`src/rtl/des_job_injector_pkg.sv`:
```
// Shared constants and types for the DES mesh job injector.
// Holds the channel width, the header field map, the packet lengths,
// the job payload struct, both FSM state enums and a header builder.
package des_job_injector_pkg;

    localparam int unsigned CHANNEL_WIDTH = 32;
    localparam int unsigned ADDR_FIELD    = 4;

    // Header layout: flag at the MSB, then dest X/Y and src X/Y nibbles at the bottom
    localparam int unsigned HEADER_FLAG   = 31;
    localparam int unsigned DEST_X_LSB    = 12;
    localparam int unsigned DEST_Y_LSB    = 8;
    localparam int unsigned SRC_X_LSB     = 4;
    localparam int unsigned SRC_Y_LSB     = 0;

    localparam int unsigned JOB_FLITS     = 5;
    localparam int unsigned RESULT_FLITS  = 3;
    localparam int unsigned FLIT_IDX_W    = 3;

    typedef logic [CHANNEL_WIDTH-1:0]   flit_t;
    typedef logic [2*CHANNEL_WIDTH-1:0] block_t;
    typedef logic [ADDR_FIELD-1:0]      addr_t;

    typedef struct packed {
        addr_t  dest_x;
        addr_t  dest_y;
        block_t plaintext;
        block_t key;
    } job_t;

    typedef enum logic {
        TX_IDLE = 1'b0,
        TX_SEND = 1'b1
    } tx_state_e;

    typedef enum logic [1:0] {
        RX_IDLE = 2'd0,
        RX_HI   = 2'd1,
        RX_LO   = 2'd2
    } rx_state_e;

    // Build a header flit from destination and source coordinates
    function automatic flit_t make_header(addr_t dx, addr_t dy, addr_t sx, addr_t sy);
        flit_t h;
        h = '0;
        h[HEADER_FLAG]                 = 1'b1;
        h[DEST_X_LSB +: ADDR_FIELD]    = dx;
        h[DEST_Y_LSB +: ADDR_FIELD]    = dy;
        h[SRC_X_LSB  +: ADDR_FIELD]    = sx;
        h[SRC_Y_LSB  +: ADDR_FIELD]    = sy;
        return h;
    endfunction

endpackage

```
`src/rtl/des_job_injector_if.sv`:
```
// Host job handshake, router channel and result bus of the job injector.
// master: host/router side (drives jobs, credits and incoming flits).
// slave : the injector (drives ready, outgoing flits, credits and results).
interface des_job_injector_if;
    import des_job_injector_pkg::*;

    logic   job_valid_din;
    logic   job_ready_dout;
    addr_t  dest_x_din;
    addr_t  dest_y_din;
    block_t plaintext_din;
    block_t key_din;

    flit_t  channel_dout;
    logic   credit_in_din;
    flit_t  channel_din;
    logic   credit_out_dout;

    logic   result_valid_dout;
    block_t ciphertext_dout;
    addr_t  result_src_x_dout;
    addr_t  result_src_y_dout;

    modport master (
        output job_valid_din, dest_x_din, dest_y_din, plaintext_din, key_din,
        output credit_in_din, channel_din,
        input  job_ready_dout, channel_dout, credit_out_dout,
        input  result_valid_dout, ciphertext_dout, result_src_x_dout, result_src_y_dout
    );

    modport slave (
        input  job_valid_din, dest_x_din, dest_y_din, plaintext_din, key_din,
        input  credit_in_din, channel_din,
        output job_ready_dout, channel_dout, credit_out_dout,
        output result_valid_dout, ciphertext_dout, result_src_x_dout, result_src_y_dout
    );

endinterface

```
`src/rtl/des_job_injector_credit_counter.sv`:
```
// Saturating credit counter for a credit-flow-controlled router channel.
// Ports: clk, reset (async, active-high); inc = credit returned, dec = flit sent;
// ok_to_start_c = enough credits (counting this cycle's return) for a whole packet.
module credit_counter #(
    parameter int unsigned DEPTH = 5,
    parameter int unsigned NEED  = 5
) (
    input  logic clk,
    input  logic reset,
    input  logic inc,
    input  logic dec,
    output logic ok_to_start_c
);

    localparam int unsigned CNT_W = $clog2(DEPTH + 1);
    localparam int unsigned SUM_W = CNT_W + 1;

    logic [CNT_W-1:0] count_q;
    logic [CNT_W-1:0] count_d;
    logic [SUM_W-1:0] avail_c;
    logic [SUM_W-1:0] sum_c;

    // Next count: add the returned credit, remove the sent flit, clip at DEPTH
    always_comb begin
        avail_c = SUM_W'(count_q) + SUM_W'(inc);
        sum_c   = avail_c - SUM_W'(dec);
        count_d = (sum_c > SUM_W'(DEPTH)) ? CNT_W'(DEPTH) : sum_c[CNT_W-1:0];
    end

    // A credit arriving this cycle already frees a slot for the flit sent at this edge
    assign ok_to_start_c = (avail_c >= SUM_W'(NEED));

    always_ff @(posedge clk or posedge reset) begin
        if (reset) begin
            count_q <= CNT_W'(DEPTH);
        end else begin
            count_q <= count_d;
        end
    end

endmodule

```
`src/rtl/des_job_injector.sv`:
```
// Host-side DES mesh injector: sends 5-flit job packets over a credit-flow
// channel and collects 3-flit result packets for the host.
// Ports: clk, reset (async, active-high), bus (slave modport): job handshake
// and fields, outgoing channel with credit input, incoming channel with
// credit output, result strobe with ciphertext and producing node.
module des_job_injector
    import des_job_injector_pkg::*;
#(
    parameter int unsigned X_LOCAL      = 0,
    parameter int unsigned Y_LOCAL      = 0,
    parameter int unsigned BUFFER_DEPTH = 5
) (
    input  logic               clk,
    input  logic               reset,
    des_job_injector_if.slave  bus
);

    localparam addr_t                 SRC_X    = ADDR_FIELD'(X_LOCAL);
    localparam addr_t                 SRC_Y    = ADDR_FIELD'(Y_LOCAL);
    localparam logic [FLIT_IDX_W-1:0] LAST_IDX = FLIT_IDX_W'(JOB_FLITS - 1);

    tx_state_e              tx_state_q, tx_state_d;
    logic [FLIT_IDX_W-1:0]  tx_idx_q, tx_idx_d;
    job_t                   job_q, job_d;
    logic                   job_ready_q, job_ready_d;
    flit_t                  channel_q, channel_d;
    logic                   flit_sent_c;
    logic                   ok_to_start_c;

    rx_state_e              rx_state_q, rx_state_d;
    addr_t                  rx_src_x_q, rx_src_x_d;
    addr_t                  rx_src_y_q, rx_src_y_d;
    flit_t                  ct_hi_q, ct_hi_d;
    logic                   credit_out_q, credit_out_d;
    logic                   result_valid_q, result_valid_d;
    block_t                 ciphertext_q, ciphertext_d;
    addr_t                  res_src_x_q, res_src_x_d;
    addr_t                  res_src_y_q, res_src_y_d;

    credit_counter #(
        .DEPTH (BUFFER_DEPTH),
        .NEED  (JOB_FLITS)
    ) u_credit_counter (
        .clk           (clk),
        .reset         (reset),
        .inc           (bus.credit_in_din),
        .dec           (flit_sent_c),
        .ok_to_start_c (ok_to_start_c)
    );

    // Transmit: latch a job, wait for a full packet of credits, then stream 5 flits
    always_comb begin
        tx_state_d  = tx_state_q;
        tx_idx_d    = tx_idx_q;
        job_d       = job_q;
        job_ready_d = job_ready_q;
        channel_d   = '0;
        flit_sent_c = 1'b0;
        case (tx_state_q)
            TX_IDLE: begin
                job_ready_d = 1'b1;
                if (bus.job_valid_din && job_ready_q) begin
                    job_d = '{dest_x:    bus.dest_x_din,
                              dest_y:    bus.dest_y_din,
                              plaintext: bus.plaintext_din,
                              key:       bus.key_din};
                    job_ready_d = 1'b0;
                    tx_state_d  = TX_SEND;
                    tx_idx_d    = '0;
                    // Header can leave on the accepting edge so it shows in the next cycle
                    if (ok_to_start_c) begin
                        channel_d   = make_header(job_d.dest_x, job_d.dest_y, SRC_X, SRC_Y);
                        flit_sent_c = 1'b1;
                        tx_idx_d    = FLIT_IDX_W'(1);
                    end
                end
            end
            TX_SEND: begin
                job_ready_d = 1'b0;
                flit_sent_c = 1'b1;
                tx_idx_d    = tx_idx_q + FLIT_IDX_W'(1);
                case (tx_idx_q)
                    FLIT_IDX_W'(0): begin
                        if (ok_to_start_c) begin
                            channel_d = make_header(job_q.dest_x, job_q.dest_y, SRC_X, SRC_Y);
                        end else begin
                            flit_sent_c = 1'b0;
                            tx_idx_d    = tx_idx_q;
                        end
                    end
                    FLIT_IDX_W'(1): channel_d = job_q.plaintext[CHANNEL_WIDTH +: CHANNEL_WIDTH];
                    FLIT_IDX_W'(2): channel_d = job_q.plaintext[0 +: CHANNEL_WIDTH];
                    FLIT_IDX_W'(3): channel_d = job_q.key[CHANNEL_WIDTH +: CHANNEL_WIDTH];
                    default: begin
                        channel_d = job_q.key[0 +: CHANNEL_WIDTH];
                        if (tx_idx_q >= LAST_IDX) begin
                            tx_state_d  = TX_IDLE;
                            tx_idx_d    = '0;
                            job_ready_d = 1'b1;
                        end
                    end
                endcase
            end
            default: begin
                tx_state_d  = TX_IDLE;
                job_ready_d = 1'b1;
            end
        endcase
    end

    // Receive: header -> ciphertext hi -> ciphertext lo; every consumed flit returns a credit
    always_comb begin
        rx_state_d     = rx_state_q;
        rx_src_x_d     = rx_src_x_q;
        rx_src_y_d     = rx_src_y_q;
        ct_hi_d        = ct_hi_q;
        credit_out_d   = 1'b0;
        result_valid_d = 1'b0;
        ciphertext_d   = ciphertext_q;
        res_src_x_d    = res_src_x_q;
        res_src_y_d    = res_src_y_q;
        case (rx_state_q)
            RX_IDLE: begin
                // Stray non-header flits are still consumed so the router gets its slot back
                if (bus.channel_din != '0) begin
                    credit_out_d = 1'b1;
                    if (bus.channel_din[HEADER_FLAG]) begin
                        rx_src_x_d = bus.channel_din[SRC_X_LSB +: ADDR_FIELD];
                        rx_src_y_d = bus.channel_din[SRC_Y_LSB +: ADDR_FIELD];
                        rx_state_d = RX_HI;
                    end
                end
            end
            RX_HI: begin
                // Body flits follow the header back-to-back, so a zero word is still data
                credit_out_d = 1'b1;
                ct_hi_d      = bus.channel_din;
                rx_state_d   = RX_LO;
            end
            RX_LO: begin
                credit_out_d   = 1'b1;
                ciphertext_d   = {ct_hi_q, bus.channel_din};
                res_src_x_d    = rx_src_x_q;
                res_src_y_d    = rx_src_y_q;
                result_valid_d = 1'b1;
                rx_state_d     = RX_IDLE;
            end
            default: rx_state_d = RX_IDLE;
        endcase
    end

    // State and output registers
    always_ff @(posedge clk or posedge reset) begin
        if (reset) begin
            tx_state_q     <= TX_IDLE;
            tx_idx_q       <= '0;
            job_q          <= '0;
            job_ready_q    <= 1'b1;
            channel_q      <= '0;
            rx_state_q     <= RX_IDLE;
            rx_src_x_q     <= '0;
            rx_src_y_q     <= '0;
            ct_hi_q        <= '0;
            credit_out_q   <= 1'b0;
            result_valid_q <= 1'b0;
            ciphertext_q   <= '0;
            res_src_x_q    <= '0;
            res_src_y_q    <= '0;
        end else begin
            tx_state_q     <= tx_state_d;
            tx_idx_q       <= tx_idx_d;
            job_q          <= job_d;
            job_ready_q    <= job_ready_d;
            channel_q      <= channel_d;
            rx_state_q     <= rx_state_d;
            rx_src_x_q     <= rx_src_x_d;
            rx_src_y_q     <= rx_src_y_d;
            ct_hi_q        <= ct_hi_d;
            credit_out_q   <= credit_out_d;
            result_valid_q <= result_valid_d;
            ciphertext_q   <= ciphertext_d;
            res_src_x_q    <= res_src_x_d;
            res_src_y_q    <= res_src_y_d;
        end
    end

    assign bus.job_ready_dout    = job_ready_q;
    assign bus.channel_dout      = channel_q;
    assign bus.credit_out_dout   = credit_out_q;
    assign bus.result_valid_dout = result_valid_q;
    assign bus.ciphertext_dout   = ciphertext_q;
    assign bus.result_src_x_dout = res_src_x_q;
    assign bus.result_src_y_dout = res_src_y_q;

endmodule

```
`src/flat_wrapper.sv`:
```
// flat-port wrapper written by rule: the top's interface ports become plain ports
module des_job_injector_flat import des_job_injector_pkg::*;
#(
    parameter int unsigned X_LOCAL      = 0,
    parameter int unsigned Y_LOCAL      = 0,
    parameter int unsigned BUFFER_DEPTH = 5
)
  (clk, reset, bus_job_valid_din, bus_dest_x_din, bus_dest_y_din, bus_plaintext_din, bus_key_din, bus_credit_in_din, bus_channel_din, bus_job_ready_dout, bus_channel_dout, bus_credit_out_dout, bus_result_valid_dout, bus_ciphertext_dout, bus_result_src_x_dout, bus_result_src_y_dout);
  des_job_injector_if bus_i ();
  input  logic clk;
  input  logic reset;
  input wire logic [$bits(bus_i.job_valid_din)-1:0] bus_job_valid_din;
  input wire logic [$bits(bus_i.dest_x_din)-1:0] bus_dest_x_din;
  input wire logic [$bits(bus_i.dest_y_din)-1:0] bus_dest_y_din;
  input wire logic [$bits(bus_i.plaintext_din)-1:0] bus_plaintext_din;
  input wire logic [$bits(bus_i.key_din)-1:0] bus_key_din;
  input wire logic [$bits(bus_i.credit_in_din)-1:0] bus_credit_in_din;
  input wire logic [$bits(bus_i.channel_din)-1:0] bus_channel_din;
  output wire logic [$bits(bus_i.job_ready_dout)-1:0] bus_job_ready_dout;
  output wire logic [$bits(bus_i.channel_dout)-1:0] bus_channel_dout;
  output wire logic [$bits(bus_i.credit_out_dout)-1:0] bus_credit_out_dout;
  output wire logic [$bits(bus_i.result_valid_dout)-1:0] bus_result_valid_dout;
  output wire logic [$bits(bus_i.ciphertext_dout)-1:0] bus_ciphertext_dout;
  output wire logic [$bits(bus_i.result_src_x_dout)-1:0] bus_result_src_x_dout;
  output wire logic [$bits(bus_i.result_src_y_dout)-1:0] bus_result_src_y_dout;
  assign bus_i.job_valid_din = bus_job_valid_din;
  assign bus_i.dest_x_din = bus_dest_x_din;
  assign bus_i.dest_y_din = bus_dest_y_din;
  assign bus_i.plaintext_din = bus_plaintext_din;
  assign bus_i.key_din = bus_key_din;
  assign bus_i.credit_in_din = bus_credit_in_din;
  assign bus_i.channel_din = bus_channel_din;
  assign bus_job_ready_dout = bus_i.job_ready_dout;
  assign bus_channel_dout = bus_i.channel_dout;
  assign bus_credit_out_dout = bus_i.credit_out_dout;
  assign bus_result_valid_dout = bus_i.result_valid_dout;
  assign bus_ciphertext_dout = bus_i.ciphertext_dout;
  assign bus_result_src_x_dout = bus_i.result_src_x_dout;
  assign bus_result_src_y_dout = bus_i.result_src_y_dout;
  des_job_injector #(.X_LOCAL(X_LOCAL), .Y_LOCAL(Y_LOCAL), .BUFFER_DEPTH(BUFFER_DEPTH)) u_core (.clk(clk), .reset(reset), .bus(bus_i));
endmodule
```
`config.mk`:
```
export PLATFORM = ihp-sg13g2
export DESIGN_NAME = des_job_injector_flat
export DESIGN_NICKNAME = d
export VERILOG_FILES = /design/src/rtl/des_job_injector_pkg.sv /design/src/rtl/des_job_injector_if.sv /design/src/rtl/des_job_injector_credit_counter.sv /design/src/rtl/des_job_injector.sv /design/src/flat_wrapper.sv
export SDC_FILE = /design/constraint.sdc
export NUM_CORES = 1
export LEC_CHECK = 0
export BUFFER_PORTS_ARGS = -buffer_cell sg13g2_buf_1
export CELL_PAD_IN_SITES_DETAIL_PLACEMENT = 0
export CELL_PAD_IN_SITES_GLOBAL_PLACEMENT = 1
export CORE_ASPECT_RATIO = 0.8
export CORE_UTILIZATION = 46
export CTS_CLUSTER_SIZE = 8
export DETAILED_ROUTE_END_ITERATION = 6
export HOLD_SLACK_MARGIN = 0.02
export PLACE_DENSITY = 0.92
export SYNTH_ARGS = -nofsm -noshare
export SYNTH_HDL_FRONTEND = slang
export SYNTH_SLANG_ARGS = --single-unit
```
`constraint.sdc`:
```
create_clock -name clk -period 8.69 [get_ports clk]
set_clock_uncertainty 0.1 [all_clocks]
set_input_delay 1.738 -clock clk [delete_from_list [all_inputs] [get_ports clk]]
set_output_delay 1.738 -clock clk [all_outputs]
set_load 0.01 [all_outputs]
```
-- Word level (Yosys, flattened, before mapping)
Index checks and enable logic that the tools add are counted.
- add/subtract/negate cells: 3
- order comparisons: 3
- eq/ne operators: 9
- mux-type cells: 30
- bitwise gates (word level): 1
- reductions and logical operators: 11
- operator list (kind ; count):
    32-bit one-hot mux with 4 select lines ; 1
    32-bit two-way mux ; 3
    32-bit one-hot mux with 2 select lines ; 1
    32-bit nonzero test ; 1
    1-bit two-way mux ; 12
    3-bit two-way mux ; 4
    3-bit one-hot mux with 2 select lines ; 2
    1-bit one-hot mux with 2 select lines ; 4
    3-bit by 2-bit equality test with 1-bit output (second input constant) ; 2
    2-bit AND reduction ; 3
    3-bit by 1-bit adder with 4-bit output ; 1
    4-bit by 3-bit greater-or-equal comparator with 1-bit output (second input constant) ; 1
    4-bit by 3-bit > comparator with 1-bit output (second input constant) ; 1
    2-bit two-way mux ; 2
    2-bit by 1-bit != test with 1-bit output (second input constant) ; 2
    2-bit one-hot mux with 2 select lines ; 1
    4-bit OR reduction ; 1
    4-bit by 1-bit subtractor with 4-bit output ; 1
    3-bit by 1-bit adder with 3-bit output (second input constant) ; 1
    3-bit by 1-bit equality test with 1-bit output (second input constant) ; 1
    3-bit greater-or-equal comparator (second input constant) ; 1
    3-bit logical NOT ; 1
    3-bit != test (second input constant) ; 1
    3-bit AND reduction ; 1
    8 further kinds ; 8
- flip-flop bits (word level): 292
- bits of input ports: 172
- output and inout port bits: 107
- logic and storage cells: 75

-- Logic depth before layout (Yosys ltp)
Gate-level depths: netlist (run 1).
- depth after elaboration: 8
- depth in mapped cells: 7

-- Cells and area by module
A second synthesis (run 1) with hierarchy kept.
- cells, all modules: 796
- area total of the unflattened synthesis: 22034.0 µm²
- by module, submodules not included (module ; instances ; cells each ; area each (µm²) ; seq. area each (µm²)):
    des_job_injector ; 1 ; 769 ; 21645.8 ; 14157.8
    credit_counter ; 1 ; 27 ; 388.2 ; 147.0

-- Least setup slack after synthesis (run 1)
Ideal clock, no wire load.
- path type: input port to flip-flop
- from: in bus_credit_in_din
- to: reg u_core.u_credit_counter.count_q[0]
- library setup time: 0.127 ns
- arrival: 2.417 ns
- path slack: 6.045 ns
- stages on the path: 7
- path buffers: 2
- cells stage by stage: buf_8 -> nor2_2 -> a21oi_1 -> buf_4 -> a21o_2 -> a221oi_1 -> nor4_2
- word-level cells in the longest chain between the ends: 8
- ends and longest elaborated chain (what ; line ; text):
    from (decl) ; flat_wrapper.sv:17 ; input wire logic [$bits(bus_i.credit_in_din)-1:0] bus_credit_in_din;
    3-bit by 1-bit adder with 4-bit output (*) ; des_job_injector_credit_counter.sv:25 ; avail_c = SUM_W'(count_q) + SUM_W'(inc);
    4-bit by 3-bit greater-or-equal comparator with 1-bit output ; des_job_injector_credit_counter.sv:31 ; assign ok_to_start_c = (avail_c >= SUM_W'(NEED));
    1-bit two-way mux ; des_job_injector.sv:71, des_job_injector.sv:84 ;
    1-bit two-way mux (on tied branches) ; des_job_injector.sv:82, des_job_injector.sv:62 ;
    1-bit one-hot mux with 2 select lines ; des_job_injector.sv:59 ; case (tx_state_q)
    4-bit by 1-bit subtractor with 4-bit output (*) ; des_job_injector_credit_counter.sv:26 ; sum_c = avail_c - SUM_W'(dec);
    4-bit by 3-bit > comparator with 1-bit output ; des_job_injector_credit_counter.sv:27 ; count_d = (sum_c > SUM_W'(DEPTH)) ? CNT_W'(DEPTH) : sum_c[CNT_W-1:0];
    3-bit two-way mux (*) ; des_job_injector_credit_counter.sv:27 ;
    to (signal assigned) ; des_job_injector_credit_counter.sv:35 ; count_q <= CNT_W'(DEPTH);
    to (signal assigned) ; des_job_injector_credit_counter.sv:37 ; count_q <= count_d;
    to (decl) ; des_job_injector_credit_counter.sv:18 ; logic [CNT_W-1:0] count_q;
Mark *: on every way between the ends. The rest lies on a longest branch, timed or not.
A chain may end at the register's enable or synchronous reset.

-- Worst setup path after layout (run 1)
- from: in bus_job_valid_din
- to: reg u_core.job_q[116] (netlist name)
- word-level cells in the longest chain between the ends: 2
- ends and longest elaborated chain (what ; line ; text):
    from (decl) ; flat_wrapper.sv:12 ; input wire logic [$bits(bus_i.job_valid_din)-1:0] bus_job_valid_din;
    1-bit logical AND ; des_job_injector.sv:62 ; if (bus.job_valid_din && job_ready_q) begin
    2-bit AND reduction (no line) ; -- ;
    to (signal assigned) ; des_job_injector.sv:172 ; job_q <= job_d;
    to (decl) ; des_job_injector.sv:24 ; job_t job_q, job_d;
No other way between the ends.

==> metrics.log, run 1 <==
INFO  metric ys_seq_area_frac = 0.666
INFO  metric multiInputGateArea = around 6500 um^2
INFO  metric p_sw_frac = 0.209
INFO  metric cts_repair_resize_count = 0
INFO  metric post_route_wl = 43.0 mm
INFO  metric num_rows = 50
INFO  metric vias = 7,649
INFO  metric cts.path.max_buffers = 3
INFO  metric clkPwrFrac = 0.230
INFO  metric power.share.combinational = 0.192
INFO  metric internal-power = 3.87 mW
INFO  metric setup-violations-final = 0
INFO  metric worst_r2r_startpoint = u_core.tx_idx_q[1]$_DFFE_PP0P_
INFO  metric yosys_register_bits = 292
INFO  metric place.detailed.hpwl = 34.5 mm
INFO  metric tapcell.inserted = 0
INFO  metric drc = 0
INFO  metric yosys-top-cells-area = sg13g2_dfrbpq_1 67%, sg13g2_mux2_1 21%, sg13g2_a22oi_1 3.2%
INFO  metric antenna_found_initial = 0
INFO  metric power_density = approximately 190 nW/um^2
INFO  metric worst-endpoint-required = 8770 ps
INFO  metric yosysMostFrequentCell = sg13g2_dfrbpq_1
INFO  metric globalRoute.totalOverflow = 0
INFO  metric drt.antenna.violating_nets = 0
INFO  metric finalHoldViolations = 0
INFO  metric end_of_flow_core_utilization = 0.565
INFO  metric area.growth.synth_to_final = 19.9%
INFO  metric synth_top_cell_area_share = 0.666
INFO  metric cts_hold_buffers = 0
INFO  metric total_net_switching_power = 1.02 mW
INFO  metric drt-initial-drc-count = 414
INFO  metric max-cap-violations = 0
INFO  metric initial_utilization = 0.471
INFO  metric ratio_of_cells_with_drive_above_1_in_the_final_layout = 0.0496
INFO  metric num_io_pins = 279
INFO  metric ctsHtreeMaxLevel = 3
INFO  metric netlist_area = 21,500 um^2
INFO  metric wire_per_inst = around 36 um
INFO  metric clk_root_buffer_cell = sg13g2_buf_8
INFO  metric worst_setup_path_start_kind = input pin
INFO  metric vias_in_the_first_global_route = 8,493
INFO  metric max_slew.worst_pin.slew = 269 ps
INFO  metric type_of_element_capturing_the_critical_path = flip-flop
INFO  metric tritoncts_sink_count = 292
INFO  metric largest_fanout_on_the_critical_path = 8
INFO  metric clk_latency = 300 ps
INFO  metric slew_viol_final = 0
INFO  metric grt_start_max_net_pins = 9
INFO  metric syn-mean-instance-area = 26.8 um^2
INFO  metric drt_pass1_iterations = 6
INFO  metric finalNetCount = 1,359
INFO  metric run_status = completed
INFO  metric finalCritPeriodShare = 0.373
INFO  metric synth_commonest_cells = 292 x sg13g2_dfrbpq_1, 250 x sg13g2_mux2_1, 63 x sg13g2_a22oi_1, 35 x sg13g2_a21oi_1, 27 x sg13g2_buf_2
INFO  metric min_period = 3240 ps
INFO  metric grt_usage = 0.0883
INFO  metric floorplan.die.height = 228 um
INFO  metric p_total = 4.89 mW
INFO  metric synth_ff_type = sg13g2_dfrbpq_1
INFO  metric cts_tree = built
INFO  metric pwr-share-seq = 0.579
INFO  metric rsz0062_at_grt = no
INFO  metric die_area = 63,100 um^2
INFO  metric tns = 0 ps
INFO  metric ir_drop = between 2 and 3 mV
INFO  metric placeableCoreArea = 45,500 um^2
INFO  metric numCtsBuffers = 46
INFO  metric diodes = 0
INFO  metric synth-warning-count = 1
INFO  metric maxSlewHeadroom = 0.893
INFO  metric gp_congestion = 0.530
INFO  metric hp-start = u_core.ct_hi_q[31]$_DFFE_PP0P_
INFO  metric postCtsSetupRepairBufs = 0
INFO  metric drt-vias-per-instance = ~6.4
INFO  metric synth_top_cell_by_area = sg13g2_dfrbpq_1
INFO  metric pins_over_their_fanout_limit = 0
INFO  metric crit_start = bus_job_valid_din
INFO  metric syn_nets = 974
INFO  metric layout.area.seq = 14,300 um^2
INFO  metric yosys.cell_types.count = 32
INFO  metric die_width = 277 um
INFO  metric critical_path_arrival = 3310 ps
INFO  metric leakage = 1440 nW
INFO  metric place.port_buffers = 278
INFO  metric criticalPathCategory = input pin to flip-flop
INFO  metric worst_hold_path_type = flip-flop to flip-flop
INFO  metric clkSlewWorstSetupHoldPaths = 30 ps
INFO  metric filler_cell_count = 2,218
INFO  metric achievable-frequency = 309 MHz
INFO  metric syn-instance-count = 802
INFO  metric grt_pass1_wl = 64.5 mm
[logic make-up after synthesis]
kind of cell	after synthesis	share of synthesized area
mux	250	0.211
buf+inv	63	0.0306
simple gates	77	0.0340
compound gates	120	0.0576
flops	292	0.666
[layout by cell type (no fill, tap or decap), types with 2 or more instances in the layout]
master / instances
sg13g2_nor2_1: 7
sg13g2_dfrbpq_1: 292
sg13g2_a22oi_1: 63
sg13g2_inv_1: 8
sg13g2_nor2_2: 3
sg13g2_nand2_1: 17
sg13g2_a221oi_1: 5
sg13g2_nor2b_1: 6
sg13g2_a21oi_1: 35
sg13g2_o21ai_1: 15
sg13g2_and2_1: 9
sg13g2_nor3_1: 4
sg13g2_buf_16: 40
sg13g2_mux2_1: 250
sg13g2_nand3_1: 8
sg13g2_and3_1: 2
sg13g2_buf_1: 392
sg13g2_nor4_1: 9
sg13g2_nand4_1: 3
sg13g2_nor2b_2: 2
sg13g2_buf_8: 9
[sequential cells by signal, summed over array words and instances, names as in the netlist]
signal / cells
u_core.job_q: 136
u_core.bus.credit_out_dout: 1
u_core.rx_src_x_q: 4
u_core.rx_state_q: 2
u_core.bus.job_ready_dout: 1
u_core.tx_idx_q: 3
u_core.u_credit_counter.count_q: 3
u_core.bus.channel_dout: 32
u_core.bus.result_src_y_dout: 4
u_core.ct_hi_q: 32
u_core.bus.ciphertext_dout: 64
u_core.tx_state_q: 1
u_core.rx_src_y_q: 4
u_core.bus.result_valid_dout: 1
u_core.bus.result_src_x_dout: 4
[cell type report]
cell class	count	share of cell area
repair buffers	392	0.111
clock buffers	49	0.0788
inverters	8	0.00169
multi-input cells	447	0.253
flip-flops and latches	292	0.556
clock inverters	1	0.000423
[worst max-delay path: stages]
cell and delay, ps:
sg13g2_buf_1 60, sg13g2_nor2b_2 150, sg13g2_and2_1 230, sg13g2_buf_1 240
sg13g2_buf_1 210, sg13g2_buf_1 220, sg13g2_buf_1 250, sg13g2_mux2_1 220
[metrics by stage]
step / worst slack, ps / instances / hold slack, ps / area (um^2)
finish: 5450 / 1189 / 190 / 25700
global placement: 5150 / 1139 / 178 / 23700
detailed placement: 5110 / 1139 / 184 / 23700
CTS: 5440 / 1189 / 192 / 25700
floorplan: 1720 / 802 / 163 / 21500
global route: 5320 / 1189 / 216 / 25700
[power groups by stage]
stage / Clock, mW / Sequential, mW / Combinational [mW]
6_report: 1.12 / 2.83 / 0.937
5_1_grt: 1.18 / 2.88 / 1.03
4_1_cts: 1.13 / 2.84 / 0.948
3_5_place_dp: 0 / 2.84 / 0.944
3_3_place_gp: 0 / 2.84 / 0.921
2_1_floorplan: 0 / 2.85 / 0.642
[metal layers]
metal | vias to the layer above | wire length [um] | global-route usage
Metal1 | 3934 | - | -
Metal2 | 3597 | 24300 | 0.232
Metal3 | 118 | 17700 | 0.131
Metal4 | 0 | 1030 | 0.00215
Metal5 | - | 0 | 0
[path summary, 6_finish.rpt]
kind	slack (ps)	end	cells after the start
max	5450	u_core.job_q[116]$_DFFE_PP0P_	8
min	190	u_core.ct_hi_q[31]$_DFFE_PP0P_	2
max reg2reg	6710	u_core.bus.channel_dout[25]$_DFF_PP0_	8
min reg2reg	190	u_core.ct_hi_q[31]$_DFFE_PP0P_	2
max in group asynchronous	5460	u_core.job_q[72]$_DFFE_PP0P_	8
min in group asynchronous	1700	u_core.bus.ciphertext_dout[4]$_DFFE_PP0P_	2
Note: power is estimated with default switching activity, not from simulation.
==> run 2, diff against run 1 <==
- clock period: 8.69 -> 3.3 ns (I/O delays scaled with it)
==> metrics.log, run 2 (synthesized netlist as in run 1, its figures left out) <==
INFO  metric register_with_the_most_flip_flops = u_core.job_q (unchanged)
INFO  metric postCtsSetupRepairBufs = 0 (unchanged)
INFO  metric drt-vias-per-instance = 6.46 (was 6.43)
INFO  metric ir_drop = 6.64 mV (was 2.53 mV)
INFO  metric layout.cells.non_filler = 1,189 (unchanged)
INFO  metric grt_start_max_net_pins = 9 (unchanged)
INFO  metric pins_over_their_fanout_limit = 0 (unchanged)
INFO  metric num_io_pins = 279 (unchanged)
INFO  metric tritoncts_sink_count = 292 (unchanged)
INFO  metric metal3WireLength = 19.0 mm (was 17.7 mm)
INFO  metric antenna_found_initial = 0 (unchanged)
INFO  metric die_area = 63,100 um^2 (unchanged)
INFO  metric worst_hold_path_type = flip-flop to flip-flop (unchanged)
INFO  metric achievable-frequency = 513 MHz
INFO  metric floorplan.die.height = 228 um (unchanged)
INFO  metric clk_latency = 300 ps (about the same)
INFO  metric wire_per_inst = 36.7 um (was 36.1 um)
INFO  metric gp_congestion = 0.534 (was 0.530)
INFO  metric total_net_switching_power = 2.69 mW (was 1.02 mW)
INFO  metric placeableCoreArea = 45,500 um^2 (unchanged)
INFO  metric clkPwrFrac = 0.230 (about the same)
INFO  metric drt-metal2-wl = 24.1 mm (was 24.3 mm)
INFO  metric cts_hold_buffers = 0 (unchanged)
INFO  metric clkSlewWorstSetupHoldPaths = 30 ps (about the same)
INFO  metric max_slew.worst_pin.slew = 416 ps (was 269 ps)
INFO  metric internal-power = 10.2 mW (was 3.87 mW)
INFO  metric numCtsBuffers = 46 (unchanged)
INFO  metric worst_r2r_path_depth = 5 (was 8)
INFO  metric drc = 0 (unchanged)
INFO  metric criticalPathCategory = input pin to flip-flop (unchanged)
INFO  metric worst_setup_path_start_kind = input pin (unchanged)
INFO  metric num_rows = 50 (unchanged)
INFO  metric p_sw_frac = 0.209 (about the same)
INFO  metric power_density = 500 nW/um^2 (was 190 nW/um^2)
INFO  metric initial_utilization = 0.471 (unchanged)
INFO  metric critPathMostFrequentCell = sg13g2_buf_1 (unchanged)
INFO  metric cp_slowest_stage_delay = 260 ps (was 250 ps)
INFO  metric layout_commonest_cell = sg13g2_buf_1 (unchanged)
INFO  metric layout.area.seq = 14,300 um^2 (unchanged)
INFO  metric cts.path.max_buffers = 3 (unchanged)
INFO  metric finalHoldViolations = 0 (unchanged)
INFO  metric setup-violations-final = 0 (unchanged)
INFO  metric critical_path_arrival = 2030 ps (was 3310 ps)
INFO  metric tns = 0 ps (unchanged)
INFO  metric globalRoute.totalOverflow = 0 (unchanged)
INFO  metric vias = 7,682 (was 7,649)
INFO  metric critical-path-slowest-cell = sg13g2_and2_1 (was sg13g2_buf_1)
INFO  metric vias_in_the_first_global_route = 8,560 (was 8,493)
INFO  metric tapcell.inserted = 0 (unchanged)
INFO  metric grt_usage = 0.0900 (was 0.0883)
INFO  metric finalNetCount = 1,359 (unchanged)
INFO  metric reg2reg_to = u_core.bus.ciphertext_dout[1]$_DFFE_PP0P_ (was u_core.bus.channel_dout[25]$_DFF_PP0_)
INFO  metric slew_viol_final = 0 (unchanged)
INFO  metric filler_cell_count = 2,219 (was 2,218)
INFO  metric top_signal_layer_used = Metal4 (unchanged)
INFO  metric worstPathCellList = buf_1 > nor2b_2 > and2_1 > buf_1 > buf_1 > buf_1 > mux2_1 (was buf_1 > nor2b_2 > and2_1 > buf_1 > buf_1 > buf_1 > buf_1 > mux2_1)
INFO  metric maxSlewHeadroom = 0.834 (was 0.893)
INFO  metric diodes = 0 (unchanged)
INFO  metric drt-initial-drc-count = 453 (was 414)
INFO  metric max-cap-violations = 0 (unchanged)
INFO  metric worst-path-buf-inv = 4 (was 5)
INFO  metric metal4_layer_wire_length_in_the_routed_design = 585 um (was 1.03 mm)
INFO  metric mostFrequentLayoutCells = 386 x sg13g2_buf_1, 292 x sg13g2_dfrbpq_1, 250 x sg13g2_mux2_1 (was 392 x sg13g2_buf_1, 292 x sg13g2_dfrbpq_1, 250 x sg13g2_mux2_1)
INFO  metric power.share.combinational = 0.192 (about the same)
INFO  metric critical_path.top_delay_family = buffers and inverters (unchanged)
INFO  metric largest_register_ffs = 136 (unchanged)
INFO  metric place.port_buffers = 278 (unchanged)
INFO  metric ratio_of_cells_with_drive_above_1_in_the_final_layout = 0.0555 (was 0.0496)
INFO  metric cts_repair_resize_count = 0 (unchanged)
INFO  metric largest_fanout_on_the_critical_path = 8 (unchanged)
INFO  metric area.growth.synth_to_final = 20.0% (was 19.9%)
INFO  metric ctsHtreeMaxLevel = 3 (unchanged)
INFO  metric worstSetupPathDepth = 7 (was 8)
INFO  metric worst_r2r_startpoint = u_core.rx_state_q[1]$_DFFE_PP0P_ (was u_core.tx_idx_q[1]$_DFFE_PP0P_)
INFO  metric type_of_element_capturing_the_critical_path = flip-flop (unchanged)
INFO  metric pwr-share-seq = 0.578 (was 0.579)
INFO  metric min_period = 1950 ps
INFO  metric clk_root_buffer_cell = sg13g2_buf_8 (unchanged)
INFO  metric leakage = 1440 nW (about the same)
INFO  metric die_width = 277 um (unchanged)
INFO  metric post_route_wl = 43.7 mm (was 43.0 mm)
INFO  metric end_of_flow_core_utilization = 0.565 (about the same)
INFO  metric cts_tree = built (unchanged)
INFO  metric crit_start = bus_job_valid_din (unchanged)
INFO  metric run_status = completed (unchanged)
INFO  metric end_point_of_the_critical_path = u_core.job_q[14]$_DFFE_PP0P_ (was u_core.job_q[116]$_DFFE_PP0P_)
INFO  metric worst-endpoint-required = 3380 ps (was 8770 ps)
INFO  metric rsz0062_at_grt = no (unchanged)
INFO  metric multiInputGateArea = 6500 um^2 (unchanged)
INFO  metric grt_pass1_wl = 65.2 mm (was 64.5 mm)
INFO  metric drt.antenna.violating_nets = 0 (unchanged)
INFO  metric place.detailed.hpwl = 35.4 mm (was 34.5 mm)
INFO  metric finalCritPeriodShare = 0.590
INFO  metric drt_pass1_iterations = 4 (was 6)
INFO  metric placedCellCount = 1,139 (unchanged)
INFO  metric worst-r2r-setup-slack = 1540 ps (was 6710 ps)
[run 2: cell count changes in the layout (fill, tap and decap cells not counted)]
cell | before | now
sg13g2_buf_1 | 392 | 386
sg13g2_buf_2 | 0 | 6
sg13g2_inv_4 | 1 | 2
sg13g2_inv_1 | 8 | 7
[run 2: layer usage]
| layer | global-route usage | up-vias |
|---|---|---|
| Metal5 | 0 | - |
| Metal4 | 0.000973 | 0 |
| Metal3 | 0.143 | 90 |
| Metal2 | 0.226 | 3659 |
| Metal1 | - | 3933 |
[run 2: power by group through the flow]
| stage | sequential (mW) | combinational (mW) | clock, mW |
|---|---|---|---|
| after global placement | 7.46 | 2.42 | 0 |
| after global routing | 7.57 | 2.72 | 3.11 |
| after detailed placement | 7.48 | 2.49 | 0 |
| after CTS | 7.46 | 2.50 | 2.99 |
| final | 7.45 | 2.47 | 2.97 |
| after floorplan | 7.41 | 1.69 | 0 |
[run 2: worst min path at each step]
stage | cells after the start | end | start
floorplan | 2 | u_core.ct_hi_q[31]$_DFFE_PP0P_ | u_core.ct_hi_q[31]$_DFFE_PP0P_
detailed placement | 2 | u_core.ct_hi_q[31]$_DFFE_PP0P_ | u_core.ct_hi_q[31]$_DFFE_PP0P_
global placement | 2 | u_core.ct_hi_q[31]$_DFFE_PP0P_ | u_core.ct_hi_q[31]$_DFFE_PP0P_
finish | 2 | u_core.ct_hi_q[31]$_DFFE_PP0P_ | u_core.ct_hi_q[31]$_DFFE_PP0P_
CTS | 2 | u_core.ct_hi_q[31]$_DFFE_PP0P_ | u_core.ct_hi_q[31]$_DFFE_PP0P_
global route | 2 | u_core.ct_hi_q[31]$_DFFE_PP0P_ | u_core.ct_hi_q[31]$_DFFE_PP0P_
[run 2: area by class of cell]
cell class              count  area share
clock buffers              49      0.0787
clock inverters             1    0.000423
inverters                   8     0.00190
multi-input cells         447       0.253
flip-flops and latches    292       0.555
repair buffers            392       0.111
[run 2: tightest hold or removal path, stage by stage, from the launching register on]
cell             delay (ps)
sg13g2_dfrbpq_1         170
sg13g2_nand2_1           40
sg13g2_o21ai_1           40
[run 2: per-stage QoR]
stage / cell area [um^2] / setup WS [ps] / hold slack [ps] / power (mW)
floorplan: 21500 / 1060 / 163 / 9.10
global placement: 23700 / 1060 / 174 / 9.88
detailed placement: 23700 / 1040 / 180 / 9.97
CTS: 25800 / 1370 / 187 / 12.9
global route: 25800 / 1290 / 215 / 13.4
finish: 25800 / 1350 / 182 / 12.9
==> run 3, diff against run 2 <==
- CORE_UTILIZATION: 46 -> 41
- PLACE_DENSITY: 0.92 -> 0.87
- clock period: 3.3 -> 1.6 ns (I/O delays scaled with it)
==> metrics.log, run 3 (synthesized netlist as in run 1, its figures left out) <==
INFO  metric run_status = completed (unchanged)
INFO  metric place.detailed.hpwl = 35.6 mm (was 35.4 mm)
INFO  metric max-cap-violations = 0 (unchanged)
INFO  metric layout_commonest_cell = sg13g2_buf_1 (unchanged)
INFO  metric cts_tree = built (unchanged)
INFO  metric leakage = 1770 nW (was 1440 nW)
INFO  metric power.share.combinational = 0.196 (was 0.192)
INFO  metric internal-power = 21.2 mW (was 10.2 mW)
INFO  metric achievable-frequency = roughly 770 MHz
INFO  metric cts.path.max_buffers = 3 (unchanged)
INFO  metric post-place-ws = 146 ps (was 1040 ps)
INFO  metric grt_usage = 0.0820 (was 0.0900)
INFO  metric vias_in_the_first_global_route = 8,514 (was 8,560)
INFO  metric metal4_layer_wire_length_in_the_routed_design = 339 um (was 585 um)
INFO  metric post_route_wl = 44.1 mm (was 43.7 mm)
INFO  metric wire_per_inst = 36.2 um (was 36.7 um)
INFO  metric tapcell.inserted = 0 (unchanged)
INFO  metric critical_path_arrival = 1370 ps (was 2030 ps)
INFO  metric gp_congestion = 0.543 (was 0.534)
INFO  metric reg2reg_to = u_core.bus.channel_dout[20]$_DFF_PP0_ (was u_core.bus.ciphertext_dout[1]$_DFFE_PP0P_)
INFO  metric critical-path-slowest-cell = sg13g2_and2_1 (unchanged)
INFO  metric vias = 7,630 (was 7,682)
INFO  metric globalRoute.totalOverflow = 0 (unchanged)
INFO  metric timing.final.ws_setup = 296 ps (was 1350 ps)
INFO  metric ratio_of_cells_with_drive_above_1_in_the_final_layout = 0.0828 (was 0.0555)
INFO  metric clkPwrFrac = 0.229 (was 0.230)
INFO  metric end_of_flow_core_utilization = 0.512 (was 0.565)
INFO  metric mostFrequentLayoutCells = 382 x sg13g2_buf_1, 292 x sg13g2_dfrbpq_1, 250 x sg13g2_mux2_1 (was 386 x sg13g2_buf_1, 292 x sg13g2_dfrbpq_1, 250 x sg13g2_mux2_1)
INFO  metric max_slew.worst_pin.slew = 287 ps (was 416 ps)
INFO  metric p_sw_frac = 0.208 (was 0.209)
INFO  metric finalNetCount = 1,390 (was 1,359)
INFO  metric power_density = 1020 nW/um^2 (was 500 nW/um^2)
INFO  metric drt-vias-per-instance = 6.25 (was 6.46)
INFO  metric die_area = 69,700 um^2 (was 63,100 um^2)
INFO  metric worstPathCellList = nor2b_1 > and2_1 > buf_8 > buf_2 > a22oi_1 > a21oi_1 (was buf_1 > nor2b_2 > and2_1 > buf_1 > buf_1 > buf_1 > mux2_1)
INFO  metric rsz0062_at_grt = no (unchanged)
INFO  metric type_of_element_capturing_the_critical_path = flip-flop (unchanged)
INFO  metric ctsHtreeMaxLevel = 3 (unchanged)
INFO  metric end_point_of_the_critical_path = u_core.bus.channel_dout[20]$_DFF_PP0_ (was u_core.job_q[14]$_DFFE_PP0P_)
INFO  metric finalHoldViolations = 0 (unchanged)
INFO  metric slew_viol_final = 0 (unchanged)
INFO  metric min_period = roughly 1300 ps
INFO  metric crit_start = u_core.tx_idx_q[0]$_DFFE_PP0P_ (was bus_job_valid_din)
INFO  metric num_io_pins = 279 (unchanged)
INFO  metric pins_over_their_fanout_limit = 0 (unchanged)
INFO  metric diodes = 0 (unchanged)
INFO  metric clkSlewWorstSetupHoldPaths = 30 ps (about the same)
INFO  metric postCtsSetupRepairBufs = 0 (unchanged)
INFO  metric grt_start_max_net_pins = 9 (unchanged)
INFO  metric clk_latency = 300 ps (about the same)
INFO  metric numCtsBuffers = 46 (unchanged)
INFO  metric worst_r2r_path_depth = 6 (was 5)
INFO  metric cts_repair_resize_count = 0 (unchanged)
INFO  metric drt-metal2-wl = 24.6 mm (was 24.1 mm)
INFO  metric metal3WireLength = 19.3 mm (was 19.0 mm)
INFO  metric largest_fanout_on_the_critical_path = 8 (unchanged)
INFO  metric num_rows = 53 (was 50)
INFO  metric maxSlewHeadroom = 0.886 (was 0.834)
INFO  metric drc = 0 (unchanged)
INFO  metric placeableCoreArea = 51,200 um^2 (was 45,500 um^2)
INFO  metric pwr-share-seq = 0.575 (was 0.578)
INFO  metric worst-r2r-setup-slack = 300 ps (was 1540 ps)
INFO  metric layout.cells.non_filler = 1,220 (was 1,189)
INFO  metric register_with_the_most_flip_flops = u_core.job_q (unchanged)
INFO  metric cp_slowest_stage_delay = 240 ps (was 260 ps)
INFO  metric setup-violations-final = 0 (unchanged)
INFO  metric area.growth.synth_to_final = 22.1% (was 20.0%)
INFO  metric worst_hold_path_type = input pin to flip-flop (was flip-flop to flip-flop)
INFO  metric drt.antenna.violating_nets = 0 (unchanged)
INFO  metric worst_setup_path_start_kind = flip-flop (was input pin)
INFO  metric placedCellCount = 1,170 (was 1,139)
INFO  metric die_width = 291 um (was 277 um)
INFO  metric tritoncts_sink_count = 292 (unchanged)
INFO  metric antenna_found_initial = 0 (unchanged)
INFO  metric largest_register_ffs = 136 (unchanged)
INFO  metric worst-endpoint-required = 1670 ps (was 3380 ps)
INFO  metric place.port_buffers = 278 (unchanged)
INFO  metric cts_hold_buffers = 0 (unchanged)
INFO  metric criticalPathCategory = flip-flop to flip-flop (was input pin to flip-flop)
INFO  metric total_net_switching_power = 5.57 mW (was 2.69 mW)
INFO  metric drt_pass1_iterations = 4 (unchanged)
INFO  metric drt-initial-drc-count = 411 (was 453)
INFO  metric finalCritPeriodShare = 0.815
INFO  metric clk_root_buffer_cell = sg13g2_buf_8 (unchanged)
INFO  metric initial_utilization = 0.420 (was 0.471)
INFO  metric floorplan.die.height = 240 um (was 228 um)
INFO  metric grt_pass1_wl = 66.2 mm (was 65.2 mm)
INFO  metric ir_drop = 13.8 mV (was 6.64 mV)
INFO  metric tns = 0 ps (unchanged)
INFO  metric worst_r2r_startpoint = u_core.tx_idx_q[0]$_DFFE_PP0P_ (was u_core.rx_state_q[1]$_DFFE_PP0P_)
## run 3: worst max-delay path, delay by kind of cell, from the launching register on
| family | cells | cell delay [ps] |
|---|---|---|
| simple gates | 2 | 380 |
| flops | 1 | 230 |
| buf+inv | 2 | 260 |
| compound gates | 2 | 200 |
## run 3: per-layer routing
layer	global-route usage	part of all wire	vias to the layer above
Metal5	0	0	-
Metal3	0.129	0.44	72
Metal1	-	-	4000
Metal2	0.206	0.56	3558
Metal4	0	0.0077	0
## run 3: power by group through the flow
stage | sequential (mW) | clock (mW) | combinational [mW]
2_1_floorplan | 15.3 | 0 | 3.49
3_3_place_gp | 15.4 | 0 | 5.20
3_5_place_dp | 15.4 | 0 | 5.33
4_1_cts | 15.4 | 6.18 | 5.34
5_1_grt | 15.6 | 6.44 | 5.78
6_report | 15.4 | 6.11 | 5.25
## run 3: worst min path at each step
stage | start | end | cells after the start
floorplan | u_core.ct_hi_q[31]$_DFFE_PP0P_ | u_core.ct_hi_q[31]$_DFFE_PP0P_ | 2
global placement | u_core.ct_hi_q[31]$_DFFE_PP0P_ | u_core.ct_hi_q[31]$_DFFE_PP0P_ | 2
detailed placement | u_core.ct_hi_q[31]$_DFFE_PP0P_ | u_core.ct_hi_q[31]$_DFFE_PP0P_ | 2
CTS | bus_plaintext_din[40] | u_core.job_q[104]$_DFFE_PP0P_ | 2
global route | bus_plaintext_din[60] | u_core.job_q[124]$_DFFE_PP0P_ | 2
finish | bus_plaintext_din[28] | u_core.job_q[92]$_DFFE_PP0P_ | 2
## run 3: area by class of cell
cell class,instances,area (um^2)
clock buffers,49,2030
fillers,2649,24900
inverters,8,56.2
flip-flops and latches,292,14300
multi-input cells,447,6500
clock inverters,1,10.9
repair buffers,423,3310
## run 3: metrics by stage
stage | power [mW] | cell area [um^2] | hold slack (ps)
final | 26.7 | 26200 | 109
after global routing | 27.9 | 26200 | 63.5
after CTS | 26.9 | 26200 | 75.0
after detailed placement | 20.8 | 24200 | 179
after global placement | 20.6 | 24200 | 172
after floorplan | 18.7 | 21500 | 163
